## src/rtl/sram_emu_master_if.sv

```systemverilog
// Request/response handshake bundle between the digital requester and sram_emu_master.
// The requester side uses the master modport and the SRAM initiator uses the slave modport.
interface sram_emu_master_if #(
    parameter int DATA_WIDTH = 8,
    parameter int ADDR_WIDTH = 4
);

    logic                  req_valid;
    logic                  req_ready;
    logic                  req_we;
    logic [ADDR_WIDTH-1:0] req_addr;
    logic [DATA_WIDTH-1:0] req_wdata;

    logic                  rsp_valid;
    logic                  rsp_ready;
    logic                  rsp_we;
    logic [DATA_WIDTH-1:0] rsp_rdata;

    modport master (
        output req_valid,
        output req_we,
        output req_addr,
        output req_wdata,
        output rsp_ready,
        input  req_ready,
        input  rsp_valid,
        input  rsp_we,
        input  rsp_rdata
    );

    modport slave (
        input  req_valid,
        input  req_we,
        input  req_addr,
        input  req_wdata,
        input  rsp_ready,
        output req_ready,
        output rsp_valid,
        output rsp_we,
        output rsp_rdata
    );

endinterface

```

## src/rtl/sram_emu_master.sv

```systemverilog
// Digital initiator for the emulated mixed-signal SRAM: sequences the analog-coded
// clk/we/addr/din pins for one request at a time and slices dout_a back into bits.
module sram_emu_master #(
    parameter int DATA_WIDTH   = 8,
    parameter int ADDR_WIDTH   = 4,
    parameter int ANA_WIDTH    = 8,
    parameter int FULL_SCALE   = 255,
    parameter int THRESHOLD    = 128,
    parameter int SETUP_CYC    = 1,
    parameter int CLK_HIGH_CYC = 2,
    parameter int RD_WAIT_CYC  = 4
) (
    input  logic                                  clk_d,
    input  logic                                  rst_d,
    sram_emu_master_if.slave                      bus,
    output logic                                  busy,
    output logic [ANA_WIDTH-1:0]                  clk_a,
    output logic [ANA_WIDTH-1:0]                  we_a,
    output logic [ADDR_WIDTH-1:0][ANA_WIDTH-1:0]  addr_a,
    output logic [DATA_WIDTH-1:0][ANA_WIDTH-1:0]  din_a,
    input  logic [DATA_WIDTH-1:0][ANA_WIDTH-1:0]  dout_a
);

    localparam int MAX_AB  = (SETUP_CYC > CLK_HIGH_CYC) ? SETUP_CYC : CLK_HIGH_CYC;
    localparam int MAX_CYC = (MAX_AB > RD_WAIT_CYC) ? MAX_AB : RD_WAIT_CYC;
    localparam int CNT_W   = (MAX_CYC < 1) ? 1 : $clog2(MAX_CYC + 1);

    localparam logic [ANA_WIDTH-1:0] FS_LVL  = FULL_SCALE[ANA_WIDTH-1:0];
    localparam logic [ANA_WIDTH-1:0] THR_LVL = THRESHOLD[ANA_WIDTH-1:0];

    // Counters hold "cycles remaining after this one", so a phase ends when they reach zero.
    localparam logic [CNT_W-1:0] SETUP_LD = CNT_W'(SETUP_CYC - 1);
    localparam logic [CNT_W-1:0] CLKHI_LD = CNT_W'(CLK_HIGH_CYC - 1);
    localparam logic [CNT_W-1:0] WAIT_LD  = CNT_W'(RD_WAIT_CYC - 1);

    if (SETUP_CYC < 1 || CLK_HIGH_CYC < 1 || RD_WAIT_CYC < 1 || THRESHOLD >= FULL_SCALE) begin : g_param_check
        $error("sram_emu_master: illegal parameter set");
    end

    typedef enum logic [2:0] {
        ST_IDLE,
        ST_SETUP,
        ST_CLK_HI,
        ST_WAIT,
        ST_SAMPLE,
        ST_RESP
    } state_t;

    state_t                               state;
    state_t                               next_state;
    logic [CNT_W-1:0]                     phase_cnt;
    logic                                 we_latched;
    logic                                 accept;
    logic                                 rsp_done;
    logic [ADDR_WIDTH-1:0][ANA_WIDTH-1:0] enc_addr;
    logic [DATA_WIDTH-1:0][ANA_WIDTH-1:0] enc_din;
    logic [DATA_WIDTH-1:0]                sliced;

    assign accept   = (state == ST_IDLE) && bus.req_valid && bus.req_ready;
    assign rsp_done = (state == ST_RESP) && bus.rsp_valid && bus.rsp_ready;

    always_comb begin
        enc_addr = '0;
        enc_din  = '0;
        sliced   = '0;
        for (int i = 0; i < ADDR_WIDTH; i++) begin
            enc_addr[i] = bus.req_addr[i] ? FS_LVL : '0;
        end
        for (int i = 0; i < DATA_WIDTH; i++) begin
            enc_din[i] = bus.req_wdata[i] ? FS_LVL : '0;
            sliced[i]  = (dout_a[i] > THR_LVL);
        end
    end

    always_ff @(posedge clk_d or posedge rst_d) begin
        if (rst_d) begin
            state <= ST_IDLE;
        end else begin
            state <= next_state;
        end
    end

    always_comb begin
        next_state = state;
        case (state)
            ST_IDLE:   if (accept) next_state = ST_SETUP;
            ST_SETUP:  if (phase_cnt == '0) next_state = ST_CLK_HI;
            ST_CLK_HI: if (phase_cnt == '0) next_state = ST_WAIT;
            ST_WAIT:   if (phase_cnt == '0) next_state = ST_SAMPLE;
            ST_SAMPLE: next_state = ST_RESP;
            ST_RESP:   if (rsp_done) next_state = ST_IDLE;
            default:   next_state = ST_IDLE;
        endcase
    end

    always_ff @(posedge clk_d or posedge rst_d) begin
        if (rst_d) begin
            phase_cnt <= '0;
        end else if (next_state != state) begin
            case (next_state)
                ST_SETUP:  phase_cnt <= SETUP_LD;
                ST_CLK_HI: phase_cnt <= CLKHI_LD;
                ST_WAIT:   phase_cnt <= WAIT_LD;
                default:   phase_cnt <= '0;
            endcase
        end else if (phase_cnt != '0) begin
            phase_cnt <= phase_cnt - 1'b1;
        end
    end

    // Outputs are derived from next_state so that each registered level lines up with its phase.
    always_ff @(posedge clk_d or posedge rst_d) begin
        if (rst_d) begin
            bus.req_ready <= 1'b1;
            bus.rsp_valid <= 1'b0;
            bus.rsp_we    <= 1'b0;
            bus.rsp_rdata <= '0;
            busy          <= 1'b0;
            clk_a         <= '0;
            we_a          <= '0;
            addr_a        <= '0;
            din_a         <= '0;
            we_latched    <= 1'b0;
        end else begin
            bus.req_ready <= (next_state == ST_IDLE);
            busy          <= (next_state != ST_IDLE);
            clk_a         <= (next_state == ST_CLK_HI) ? FS_LVL : '0;

            if (accept) begin
                we_latched <= bus.req_we;
                we_a       <= bus.req_we ? FS_LVL : '0;
                addr_a     <= enc_addr;
                din_a      <= enc_din;
            end

            if (state == ST_SAMPLE) begin
                bus.rsp_valid <= 1'b1;
                bus.rsp_we    <= we_latched;
                bus.rsp_rdata <= we_latched ? '0 : sliced;
            end

            // addr_a/din_a deliberately keep their last levels; only we_a returns to 0.
            if (rsp_done) begin
                bus.rsp_valid <= 1'b0;
                we_a          <= '0;
            end
        end
    end

endmodule

```

## src/flat_wrapper.sv

```systemverilog
// flat-port wrapper written by rule: the top's interface ports become plain ports
module sram_emu_master_flat 
#(
    parameter int DATA_WIDTH   = 8,
    parameter int ADDR_WIDTH   = 4,
    parameter int ANA_WIDTH    = 8,
    parameter int FULL_SCALE   = 255,
    parameter int THRESHOLD    = 128,
    parameter int SETUP_CYC    = 1,
    parameter int CLK_HIGH_CYC = 2,
    parameter int RD_WAIT_CYC  = 4
)
  (clk_d, rst_d, busy, clk_a, we_a, addr_a, din_a, dout_a, bus_req_valid, bus_req_we, bus_req_addr, bus_req_wdata, bus_rsp_ready, bus_req_ready, bus_rsp_valid, bus_rsp_we, bus_rsp_rdata);
  sram_emu_master_if #(.DATA_WIDTH(DATA_WIDTH), .ADDR_WIDTH(ADDR_WIDTH)) bus_i ();
  input  logic clk_d;
  input  logic rst_d;
  output logic busy;
  output logic [ANA_WIDTH-1:0] clk_a;
  output logic [ANA_WIDTH-1:0] we_a;
  output logic [ADDR_WIDTH-1:0][ANA_WIDTH-1:0] addr_a;
  output logic [DATA_WIDTH-1:0][ANA_WIDTH-1:0] din_a;
  input  logic [DATA_WIDTH-1:0][ANA_WIDTH-1:0] dout_a;
  input wire logic [$bits(bus_i.req_valid)-1:0] bus_req_valid;
  input wire logic [$bits(bus_i.req_we)-1:0] bus_req_we;
  input wire logic [$bits(bus_i.req_addr)-1:0] bus_req_addr;
  input wire logic [$bits(bus_i.req_wdata)-1:0] bus_req_wdata;
  input wire logic [$bits(bus_i.rsp_ready)-1:0] bus_rsp_ready;
  output wire logic [$bits(bus_i.req_ready)-1:0] bus_req_ready;
  output wire logic [$bits(bus_i.rsp_valid)-1:0] bus_rsp_valid;
  output wire logic [$bits(bus_i.rsp_we)-1:0] bus_rsp_we;
  output wire logic [$bits(bus_i.rsp_rdata)-1:0] bus_rsp_rdata;
  assign bus_i.req_valid = bus_req_valid;
  assign bus_i.req_we = bus_req_we;
  assign bus_i.req_addr = bus_req_addr;
  assign bus_i.req_wdata = bus_req_wdata;
  assign bus_i.rsp_ready = bus_rsp_ready;
  assign bus_req_ready = bus_i.req_ready;
  assign bus_rsp_valid = bus_i.rsp_valid;
  assign bus_rsp_we = bus_i.rsp_we;
  assign bus_rsp_rdata = bus_i.rsp_rdata;
  sram_emu_master #(.DATA_WIDTH(DATA_WIDTH), .ADDR_WIDTH(ADDR_WIDTH), .ANA_WIDTH(ANA_WIDTH), .FULL_SCALE(FULL_SCALE), .THRESHOLD(THRESHOLD), .SETUP_CYC(SETUP_CYC), .CLK_HIGH_CYC(CLK_HIGH_CYC), .RD_WAIT_CYC(RD_WAIT_CYC)) u_core (.clk_d(clk_d), .rst_d(rst_d), .bus(bus_i), .busy(busy), .clk_a(clk_a), .we_a(we_a), .addr_a(addr_a), .din_a(din_a), .dout_a(dout_a));
endmodule
```

## config.mk

```make
export PLATFORM = asap7
export DESIGN_NAME = sram_emu_master_flat
export DESIGN_NICKNAME = d
export VERILOG_FILES = /design/src/rtl/sram_emu_master_if.sv /design/src/rtl/sram_emu_master.sv /design/src/flat_wrapper.sv
export SDC_FILE = /design/constraint.sdc
export NUM_CORES = 1
export LEC_CHECK = 0
export BUFFER_PORTS_ARGS = -buffer_cell BUFx2_ASAP7_75t_R
export CAP_MARGIN = 20
export CORE_MARGIN = 1
export CORE_UTILIZATION = 38
export CORNER = BC
export DETAILED_ROUTE_END_ITERATION = 8
export PLACE_DENSITY_LB_ADDON = 0.2
export SETUP_SLACK_MARGIN = 5.0
export SLEW_MARGIN = 30
export SYNTH_ARGS = -nofsm -noshare
export SYNTH_HDL_FRONTEND = slang
export SYNTH_SLANG_ARGS = --single-unit
```

## constraint.sdc

```tcl
# times in ps, capacitances in fF
create_clock -name clk_d -period 160 [get_ports clk_d]
set_input_delay 32 -clock clk_d [delete_from_list [all_inputs] [get_ports clk_d]]
set_output_delay 32 -clock clk_d [all_outputs]
set_load 1 [all_outputs]
```

Word-level counts from Yosys, hierarchy flattened:

Index checks and enable logic that the tools add are counted.
W data, S select, Z words.

* output and inout port bits: 124
* bits in latches: 0
* memories: 0
* memory bits (writable): 0
* register bits: 131
* bits in read-only memories: 0
* input bits: 81
* word-level logic and storage cells: 79

* div/mod/pow operators: 0
* multiply operators: 0
* muxes and demuxes: 28
* reductions and logical operators: 12
* $add $sub $neg: 1
* order comparisons: 8
* shift-type cells: 0
* bitwise logic cells: 0
* equal/unequal tests: 8

Operator list (number)
* $mux W8: 17
* $gt A8 B8 Y1 const B: 8
* $mux W3: 7
* $pmux W3 S6: 1
* $eq A3 B2 Y1 const B: 4
* $logic_not A3 Y1: 3
* $eq A3 B3 Y1 const B: 2
* $reduce_bool A2 Y1: 3
* $reduce_bool A3 Y1: 2
* $logic_and A1 B1 Y1: 4
* $pmux W2 S2: 1
* $eq A3 B1 Y1 const B: 1
* $ne A3 B3 Y1: 1
* $sub A3 B1 Y3 const B: 1
* $mux W1: 2

Depth between registers and ports, before layout:

Gate-level depths: netlist of run 1.

* depth in word-level cells: 8
* mapped depth: 6
* mapped depth without buffers: 5

Worst setup path before layout of run 1:

Ideal clock, no wire load.

* kind: flip-flop to flip-flop
* start: register u_core.state[1]
* end: register u_core.we_latched
* buffers on the path: 1
* slack: -6.9 ps
* library setup time: 14.6 ps
* stages on the path, launching flop included: 6
* arrival: 152.2 ps
* cells stage by stage: DFFASRHQNx1 NAND2x1 OR4x2 BUFx6f NAND2x1 OA21x2

* cells in the longest elaborated chain, start to end: 3

Ends and longest elaborated chain
* start: declaration: RTL line sram_emu_master.sv:49 `state_t state;`
* start signal: assignment: RTL line sram_emu_master.sv:79 `state <= next_state;`
* $logic_not A3 Y1: RTL line sram_emu_master.sv:59 `assign accept = (state == ST_IDLE) && bus.req_valid && bus.req_ready;`
* $logic_and A1 B1 Y1 (2 in series): RTL line sram_emu_master.sv:59
* end signal: assignment: RTL line sram_emu_master.sv:130 `we_latched <= bus.req_we;`
* end: declaration: RTL line sram_emu_master.sv:52 `logic we_latched;`

No other way between the ends.
A chain may end at the register's enable or synchronous reset.

Worst setup path after layout of run 1:

* start: register u_core.state[0]
* end: register u_core.phase_cnt[0]

* cells in the longest elaborated chain, start to end: 8

Ends and longest elaborated chain
* $eq A3 B3 Y1 or $logic_not A3 Y1 (tied branches): RTL line sram_emu_master.sv:60, sram_emu_master.sv:85, sram_emu_master.sv:59
* $logic_and A1 B1 Y1, on equally long branches (2 in series): RTL line sram_emu_master.sv:60, sram_emu_master.sv:59
* $mux W3, on equally long branches: RTL line sram_emu_master.sv:91, sram_emu_master.sv:86
* $pmux W3 S6: RTL line sram_emu_master.sv:85 `case (state)`
* $eq A3 B2 Y1: RTL line sram_emu_master.sv:100 `case (next_state)`
* $pmux W2 S2: RTL line sram_emu_master.sv:100
* $mux W3: RTL line sram_emu_master.sv:99 `end else if (next_state != state) begin`
* end signal: assignment: RTL line sram_emu_master.sv:107 `phase_cnt <= phase_cnt - 1'b1;`
* end: declaration: RTL line sram_emu_master.sv:51 `logic [CNT_W-1:0] phase_cnt;`

Parallel ways exist; a longest one is shown, timed or not.

==> impl_metrics.yaml, run 1 <==
outcome:
  status: "finished, violations left"
  violations: "negative setup slack"
place:
  dp_hpwl_um: 726
  numPortBuffers: 204
  pre_cts_slack_ps: -7.095
  dp.cells: 493
  finalWeightedCongestion: 0.5311
sta:
  drv_slew: 0
  layout_worst_path_cycle_share_pct: 106.0
  setup_slack_ps: -9.525
  fin_skew_ps: 3.602
  maxSlewHeadroom_pct: 78.18
  hold_viol: 0
  rsz0062_at_grt: "true"
  hold_ws_ps: 4.631
  fin_crit_ps: 169.5
  fmax_ghz: 5.899
  setup_violations: 24
  max_slew.worst_pin.slew_ps: 69.84
drt:
  final_antenna_net_count: 0
  wl_um: 846
  drtPass1Iterations: 3
  avgRoutedWirePerCell_um: 1.652
  drtIter0Drc: 54
  route.detailed.drc: 0
  routedLengthm2_um: 265
  viasPerCell: 5.465
  wl_m3_um: 356
  vias: 2798
  routed.top_layer: "M5"
  wl_m4_um: 102
yosys:
  yosysWarnings: 1
  synth.distinct_cells: 31
  syn_area_per_cell_um2: 0.1163
  yosysSeqAreaShare_pct: 38.56
  postSynthCellCount: 279
  syn_area_um2: 32.44
  ys_ff_latch: 33
clocking:
  cts_sinks: 33
  cts_buffer_depth: 2
  clock-root-buffer: "BUFx2"
  cts_made_buffers: 5
  path_clk_slew_ps: 23
  h-tree-depth: 2
  insertion_delay_ps: 38
  postCtsHoldBufs: 0
  cts_tree: "done"
pwr:
  power_density_nw_per_um2: 53650
  vdd_ir_drop_max_v: 0.01264
  p_leak_nw: 25.89
  total_power_mw: 2.498
layout:
  fillCellCount: 495
  n_antenna_cell: 0
  area_growth_pct: 43.55
  multi_input_area_um2: 10.31
  seq_area_um2: 12.51
  final_util_pct: 56.93
  fin_cells: 512
  nets: 526
  drive_above_1_share_pct: 67.71
floorplanning:
  core_area_um2: 81.79
  dieArea_um2: 126.3
  fp.dieH_um: 11.24
  die_w_um: 11.24
  rows: 33
  initial_core_util_pct: 39.66
  ios: 205
worst_setup_path:
  start_kind: "flop"
  worst_ep_required_time_ps: 184
  setup.worst_path.class: "reg2reg"
  crit_arrival_ps: 194
  end_kind: "flop"
  path_max_fanout: 5
global_route:
  grt_pass1_vias: 2867
  grt_start_max_net_pins: 17
  grt_use_total_pct: 8.012
  grt_pass1_wl_mm: 1.297
  grt.overflow.total: 0
worst_hold_path:
  hp-class: "in2async"
flow_run:
  cap_violations: 0
==> state kept, by name, summed over array words and instances (netlist names), 3 cells and up <==
name and cells:
u_core.addr_a 4, u_core.bus.rsp_rdata 8, u_core.din_a 8, u_core.phase_cnt 3, u_core.state 3
==> worst max-delay path, cell delays in order, from the launching register on <==
cell and delay [ps]:
DFFASRHQNx1 55, OR2x2 22, OA211x2 28, AO21x1 19
AOI21x1 12, AO32x1 20
==> per-stage QoR <==
| stage | cell area (um2) | TNS [ps] |
|---|---|---|
| 3_3_place_gp | 44.51 | -54.30 |
| 2_1_floorplan | 33.90 | -16.94 |
| 4_1_cts | 46.19 | -41.64 |
| 5_1_grt | 46.57 | -191.6 |
| 6_report | 46.57 | -63.61 |
| 3_5_place_dp | 44.51 | -89.95 |
==> layout by cell type, fill, tap and decap left out, types with 4 or more instances in the layout <==
master	instances
BUFx2	212
DFFASRHQNx1	33
TIEHIx1	33
INVx1	28
BUFx3	21
OA21x2	20
INVx2	17
OR4x1	16
OR2x2	14
OAI21x1	9
AND4x1	8
BUFx6f	6
AO21x1	4
==> cells in the mapped netlist <==
cell type	instances	area [um2]
AND2x4	2	0.2916
AO22x1	1	0.1312
AND5x1	1	0.1166
TIEHIx1	1	0.04374
OR4x2	2	0.2333
OA21x2	20	2.041
AND4x1	8	0.8165
AOI21x1	1	0.1166
OA211x2	1	0.1166
NOR2x1	1	0.08748
BUFx2	100	7.290
INVx2	2	0.1166
BUFx6f	2	0.2916
OR4x1	16	1.633
AND2x2	2	0.1750
DFFASRHQNx1	33	12.51
AOI211x1	2	0.3499
NAND2x1	3	0.2624
AND3x4	1	0.2041
BUFx3	2	0.1750
NAND3x1	1	0.1604
AO21x2	1	0.1021
OR3x1	1	0.08748
INVx1	43	1.881
OR2x4	1	0.1166
OR2x2	14	1.225
AO21x1	4	0.3499
AO32x1	1	0.1166
OAI21x1	9	1.050
XNOR2x1	1	0.1750
AND3x1	2	0.1750
==> timing repair <==
item / CTS / global route
setup buffers: 8 / 1
resized for setup: 9 / 15
gates cloned: 2 / 0
pin swaps: 12 / 4
setup endpoints to repair: 43 / 119
==> cells by family after synthesis <==
group,Yosys count,share of synthesized area (%)
buffers and inverters,149,30.07
and+or+nand+nor,55,17.21
AOI/OAI and AO/OA,40,13.48
DFF,33,38.56
xor gates and xnor gates,1,0.5393
other,1,0.1348
==> layout make-up <==
type	count	share of cell area, %
multi-input cells	96	22.14
inverters	45	4.759
well taps	66	4.133
clock buffers	8	1.252
flip-flops and latches	33	26.86
tie cells	33	3.100
repair buffers	231	37.76
==> final timing paths <==
path	start	to	slack [ps]	cells past startpoint
min in group clk_d	bus_req_we	u_core.we_latched$_DFFE_PP0P_	8	2
worst max register to register	u_core.state[0]$_DFF_PP0_	u_core.phase_cnt[0]$_DFFE_PP0P_	-10	5
worst min-delay path	rst_d	u_core.we_latched$_DFFE_PP0P_	5	2
max in group asynchronous	rst_d	u_core.addr_a[14]$_DFFE_PP0P_	103	3
worst min register to register	u_core.bus.rsp_rdata[1]$_DFFE_PP0P_	u_core.bus.rsp_rdata[1]$_DFFE_PP0P_	38	1
worst max-delay path	u_core.state[0]$_DFF_PP0_	u_core.phase_cnt[0]$_DFFE_PP0P_	-10	5
==> routing by layer <==
metal	vias to the layer above	GRT usage [%]
M7	-	0
M6	0	0
M5	0	6.267
M4	142	3.454
M3	256	14.57
M2	1311	15.63
M1	1089	-
==> report_power, final <==
part | switching, mW | internal (mW)
Clock | 0.0997 | 0.0658
Combinational | 0.733 | 0.955
Sequential | 0.116 | 0.528
Total | 0.949 | 1.55
No activity file was read; power rests on OpenSTA's default activity.
==> run 2, diff against run 1 <==
--- a/config.mk
+++ b/config.mk
@@ -5,10 +5,13 @@
 export SDC_FILE = /design/constraint.sdc
 export NUM_CORES = 1
 export LEC_CHECK = 0
+export ABC_AREA = 1
 export BUFFER_PORTS_ARGS = -buffer_cell BUFx2_ASAP7_75t_R
 export CAP_MARGIN = 20
+export CELL_PAD_IN_SITES_DETAIL_PLACEMENT = 1
+export CELL_PAD_IN_SITES_GLOBAL_PLACEMENT = 2
 export CORE_MARGIN = 1
-export CORE_UTILIZATION = 38
+export CORE_UTILIZATION = 20
 export CORNER = BC
 export DETAILED_ROUTE_END_ITERATION = 8
 export PLACE_DENSITY_LB_ADDON = 0.2
==> run 2 against run 1 <==
  * The run still ends with negative setup slack unresolved
  * Critical endpoint is now u_core.phase_cnt[2]$_DFFE_PP0P_
  * Fmax grew 3.8%
  * Routed wire length grew 22%
  * Largest cell class unchanged
  * Sequential power shrank 72%
  * Critical path depth grew 1
==> impl_metrics.yaml, run 2 <==
outcome:
  status: "finished, violations left"
  violations: "negative setup slack"
place:
  pre_cts_slack_ps: -8.038
  place_area_um2: 46.09
  dp_hpwl_um: 839.5
  finalWeightedCongestion: 0.5356
  numPortBuffers: 204
floorplanning:
  die_w_um: 14.85
  initial_core_util_pct: 20.32
  dieArea_um2: 220.4
  rows: 47
  fp.dieH_um: 14.85
  ios: 205
  core_area_um2: 162.4
sta:
  fin_crit_ps: 163.3
  drv_slew: 0
  layout_worst_path_cycle_share_pct: 102.0
  fmax_ghz: 6.125
  setup_slack_ps: -3.278
  rsz0062_at_grt: "true"
  maxSlewHeadroom_pct: 77.62
  fin_skew_ps: 2.435
  max_slew.worst_pin.slew_ps: 71.63
  setup_violations: 5
  hold_viol: 0
layout:
  top_regs: "u_core.bus.rsp_rdata (8), u_core.din_a (8), u_core.addr_a (4)"
  final_common_cell: "BUFx2"
  layout_common_cells: "BUFx2 (155), BUFx3 (77), DFFASRHQNx1 (33), TIEHIx1 (33), INVx2 (26)"
  multi_input_area_um2: 11.21
  nets: 547
  area_growth_pct: 50.40
  drive_above_1_share_pct: 62.02
  postLayoutCellArea_um2: 49.64
  final_util_pct: 30.57
  n_antenna_cell: 0
  fillCellCount: 1018
  seq_area_um2: 12.51
yosys:
  postSynthCellCount: 290
  synthAdderAreaFrac_pct: 0
  yosysSeqAreaShare_pct: 37.90
  synth_xor_area_share_pct: 0
  syn_area_um2: 33.01
  ys_ff_latch: 33
  yosysWarnings: 1
  synth_area_leaders: "DFFASRHQNx1 (38%), BUFx2 (23%), AO21x1 (6.4%)"
  synth_top_cells_by_count: "BUFx2 (102), INVx1 (38), DFFASRHQNx1 (33)"
  synthSimpleGateAreaFrac_pct: 22.26
  synth_flop_cell: "DFFASRHQNx1"
  synth.largest_area_cell: "DFFASRHQNx1"
  synth.distinct_cells: 25
  synth_comb_area_leader: "buffers and inverters"
  netlist.area_leader.share_pct: 37.90
  synth_compound_area_share_pct: 10.91
  synth.most_common_cell: "BUFx2"
  syn_area_per_cell_um2: 0.1138
  async_flop_share_pct: 100.0
pwr:
  power_density_nw_per_um2: 9207
  total_power_mw: 0.4571
  vdd_ir_drop_max_v: 0.003100
  p_leak_nw: 32.89
worst_setup_path:
  worst_ep_required_time_ps: 189
  setup.worst_path.class: "reg2reg"
  start_kind: "flop"
  path_max_fanout: 3
  end_kind: "flop"
  crit_arrival_ps: 192
worst_hold_path:
  hp-class: "in2async"
drt:
  viasPerCell: 5.293
  route.detailed.drc: 0
  drtPass1Iterations: 2
  final_antenna_net_count: 0
  vias: 2964
  wl_mm: 1.033
  avgRoutedWirePerCell_um: 1.845
  drtIter0Drc: 38
clocking:
  cts_tree: "done"
  path_clk_slew_ps: 15
  h-tree-depth: 2
  cts_made_buffers: 5
  cts_buffer_depth: 2
  insertion_delay_ps: 41
  cts_sinks: 33
  clock-root-buffer: "BUFx4"
global_route:
  grt_pass1_vias: 2949
  grt_pass1_wl_mm: 1.553
  grt_start_max_net_pins: 19
  grt.overflow.total: 0
  grt_use_total_pct: 5.450
flow_run:
  cap_violations: 0
run 2: cell count changes after synthesis, moves of 3 or more:
cell and change:
AO21x1 +20, AND3x1 +19, OA21x2 -17, OR2x2 -14, NOR2x1 +13, AND4x1 -7, INVx1 -5, NAND2x1 +4
NAND2x2 +4, NOR2x2 +3, OAI21x1 -3
run 2: what timing repair did:
item,in CTS,in global routing
endpoints found under the setup margin,125,82
pin swaps,11,6
setup buffers,2,8
gates resized for setup,24,63
hold endpoints to repair,1,0
cloned,0,7
hold buffers,1,0
run 2: per-layer routing:
| layer | track usage, % | up-vias | routed length, um |
|---|---|---|---|
| M6 | 0 | 0 | 0 |
| M3 | 9.357 | 250 | 437 |
| M7 | 0 | - | 0 |
| M1 | - | 1138 | - |
| M2 | 11.10 | 1484 | 390 |
| M4 | 3.966 | 92 | 130 |
| M5 | 2.660 | 0 | 74 |
run 2: critical path: stages, from the launching register on:
cell	delay [ps]
DFFASRHQNx1	54
NAND2x2	22
NOR2x2	13
NAND2x2	14
NAND2x2	9
OAI21x1	17
AND3x1	21
run 2: cells by family (layout without fill, tap and decap cells):
family          Yosys count  count (layout)
buf+inv                 145             289
other cells               1              33
simple gates             74              74
compound gates           37              37
flops                    33              33
run 2: where the power goes:
group,leakage (nW),switching (mW),internal (mW)
registers,3.40,0,0.178
logic,28.9,0.0264,0.0373
clock network,0.576,0.104,0.111
run 2: final timing paths:
check,start,to,slack (ps),cells past startpoint
hold reg to reg,u_core.bus.rsp_rdata[0]$_DFFE_PP0P_,u_core.bus.rsp_rdata[0]$_DFFE_PP0P_,40,1
max in group asynchronous,rst_d,u_core.bus.req_ready$_DFF_PP1_,122,3
setup reg to reg,u_core.state[1]$_DFF_PP0_,u_core.phase_cnt[2]$_DFFE_PP0P_,-3,6
min in group clk_d,dout_a[47],u_core.bus.rsp_rdata[5]$_DFFE_PP0P_,10,3
hold / removal,rst_d,u_core.addr_a[22]$_DFFE_PP0P_,10,3
setup / recovery,u_core.state[1]$_DFF_PP0_,u_core.phase_cnt[2]$_DFFE_PP0P_,-3,6
run 2: per-stage QoR:
stage | TNS (ps) | cells | hold WS, ps
2_1_floorplan | -77.89 | 322 | 30.79
3_3_place_gp | -7.554 | 535 | 39.01
3_5_place_dp | -13.63 | 535 | 39.04
4_1_cts | -7.712 | 545 | 9.276
5_1_grt | -45.62 | 560 | 7.786
6_report | -10.21 | 560 | 9.932
run 2: final cells by class:
| cell class | instances | area share, % |
|---|---|---|
| Inverter | 41 | 4.258 |
| Tap cell | 94 | 5.521 |
| Sequential cell | 33 | 25.20 |
| Timing Repair inverter | 6 | 0.7048 |
| Timing Repair Buffer | 235 | 37.30 |
| Tie cell | 33 | 2.907 |
| Clock buffer | 7 | 1.527 |
| Multi-Input combinational cell | 111 | 22.58 |
==> run 3, diff against run 2 <==
--- a/config.mk
+++ b/config.mk
@@ -10,7 +10,7 @@
 export CAP_MARGIN = 20
 export CELL_PAD_IN_SITES_DETAIL_PLACEMENT = 1
 export CELL_PAD_IN_SITES_GLOBAL_PLACEMENT = 2
-export CORE_MARGIN = 1
+export CORE_MARGIN = 1.5
 export CORE_UTILIZATION = 20
 export CORNER = BC
 export DETAILED_ROUTE_END_ITERATION = 8
==> run 3 against run 2 <==
  * The flow still finishes with violations (negative setup slack)
  * Routed wire length is 12% higher
  * Critical path type unchanged
  * Clock skew is 0.14 ps lower
  * Clock power is 6% higher
  * Global-route usage is 0.26 points lower
  * Clock-buffer cell count stayed put
  * Non-clock buffer count is 13 higher
  * Sequential share of layout area is 0.76 points lower
  * Via count is 0.61% higher
  * Critical path depth stayed put
  * Largest power group unchanged
==> impl_metrics.yaml, run 3 (synthesis results as in run 2) <==
outcome:
  status: "finished, violations left"
  violations: "negative setup slack"
drt:
  wl_m3_um: 454
  avgRoutedWirePerCell_um: 2.009
  drtIter0Drc: 48
  drtPass1Iterations: 3
  wl_mm: 1.159
  wl_m4_um: 187
  viasPerCell: 5.168
  vias: 2982
  final_antenna_net_count: 0
  route.detailed.drc: 0
  routedLengthm2_um: 409
clocking:
  cts_made_buffers: 5
  path_clk_slew_ps: 17
  cts_sinks: 33
  cts_buffer_depth: 2
  h-tree-depth: 2
  insertion_delay_ps: 42
  clock-root-buffer: "BUFx4"
  cts_tree: "done"
worst_setup_path:
  worst_ep_required_time_ps: 189
  r2r_cells: 6
  crit_arrival_ps: 192
  end_kind: "flop"
  path_max_fanout: 3
  setup.worst_path.class: "reg2reg"
  start_kind: "flop"
place:
  pre_cts_slack_ps: -6.257
  place_area_um2: 46.41
  numPortBuffers: 204
  dp.cells: 538
  finalWeightedCongestion: 0.5251
  dp_hpwl_um: 961.2
sta:
  layout_worst_path_cycle_share_pct: 101.7
  maxSlewHeadroom_pct: 80.78
  fin_skew_ps: 2.298
  setup_violations: 6
  setup_slack_ps: -2.786
  finalSetupTns_ps: -10.28
  fmax_ghz: 6.143
  rsz0062_at_grt: "true"
  max_slew.worst_pin.slew_ps: 61.51
  hold_ws_ps: 9.921
  drv_slew: 0
  fin_crit_ps: 162.8
  hold_viol: 0
pwr:
  power_frac_seq_pct: 38.0
  p_int_mw: 0.3297
  total_power_mw: 0.4694
  vdd_ir_drop_max_v: 0.002289
  switching_share_pct: 29.75
  p_leak_nw: 35.00
  combPwrFrac_pct: 13.7
  power_density_nw_per_um2: 9170
  p_switching_mw: 0.1397
  p_clk_share_pct: 48.4
layout:
  top_regs: "u_core.bus.rsp_rdata (8), u_core.din_a (8), u_core.addr_a (4)"
  area_growth_pct: 55.08
  final_util_pct: 31.52
  nets: 563
  n_antenna_cell: 0
  final_common_cell: "BUFx2"
  fin_cells: 577
  postLayoutCellArea_um2: 51.19
  drive_above_1_share_pct: 62.73
  layout_common_cells: "BUFx2 (128), BUFx3 (118), DFFASRHQNx1 (33), TIEHIx1 (33), INVx2 (29)"
floorplanning:
  die_w_um: 15.85
  core_area_um2: 162.4
  ios: 205
  fp.dieH_um: 15.85
  dieArea_um2: 251.1
  initial_core_util_pct: 20.32
  rows: 47
global_route:
  grt_pass1_wl_mm: 1.630
  grt_use_total_pct: 5.189
  grt_start_max_net_pins: 17
  grt.overflow.total: 0
  grt_pass1_vias: 2972
worst_hold_path:
  hold_depth: 3
  hp-class: "in2reg"
flow_run:
  cap_violations: 0
[run 3: cell count changes in the layout (fill, tap and decap cells not counted)]
cell	previous run	this run
BUFx3	77	118
BUFx2	155	128
INVx2	26	29
NAND2x1	4	6
NAND2x2	7	5
AND2x2	3	4
AND2x4	2	1
AO21x1	22	23
AO21x2	2	1
BUFx6f	3	2
INVx4	0	1
[run 3: repair_timing]
item,4_1_cts,5_1_grt
pin swaps,4,0
endpoints found under the hold margin,3,0
setup buffers,3,16
gates cloned,1,9
gates resized for setup,17,94
hold buffers,2,0
endpoints found under the setup margin,132,126
[run 3: cell type report]
class,instances,area (um2)
Timing Repair inverter,9,0.5249
Multi-Input combinational cell,111,11.02
Timing Repair Buffer,248,19.99
Sequential cell,33,12.51
Tap cell,94,2.741
Clock buffer,7,0.7582
Fill cell,1020,111.2
Inverter,41,2.129
Clock inverter,1,0.07290
Tie cell,33,1.443
[run 3: path summary, 6_finish.rpt]
path | slack, ps | end | from
setup / recovery | -3 | u_core.phase_cnt[2]$_DFFE_PP0P_ | u_core.state[0]$_DFF_PP0_
hold / removal | 10 | u_core.din_a[38]$_DFFE_PP0P_ | bus_req_wdata[4]
setup reg to reg | -3 | u_core.phase_cnt[2]$_DFFE_PP0P_ | u_core.state[0]$_DFF_PP0_
hold reg to reg | 39 | u_core.bus.rsp_rdata[0]$_DFFE_PP0P_ | u_core.bus.rsp_rdata[0]$_DFFE_PP0P_
max in group asynchronous | 98 | u_core.state[0]$_DFF_PP0_ | rst_d
min in group asynchronous | 12 | u_core.phase_cnt[1]$_DFFE_PP0P_ | rst_d
[run 3: worst max-delay path: stages (launching register included)]
cell and delay [ps]:
DFFASRHQNx1 54, BUFx3 22, BUFx3 15, NAND2x1 10, AOI21x1 11, OAI21x1 17, AND3x1 20
[run 3: per-layer routing]
| metal | global-route usage (%) | share of wire, % |
|---|---|---|
| M2 | 10.28 | 35 |
| M3 | 8.847 | 39 |
| M4 | 4.056 | 16 |
| M5 | 2.676 | 9.3 |
| M6 | 0 | 0 |
| M7 | 0 | 0 |
[run 3: power groups by stage]
stage                     combinational [mW]  clock [mW]  sequential (mW)
after global placement                0.0625           0            0.183
final                                 0.0641       0.227            0.178
after global routing                  0.0680       0.246            0.178
after CTS                             0.0646       0.237            0.178
after detailed placement              0.0633           0            0.183
after floorplan                       0.0156           0            0.183
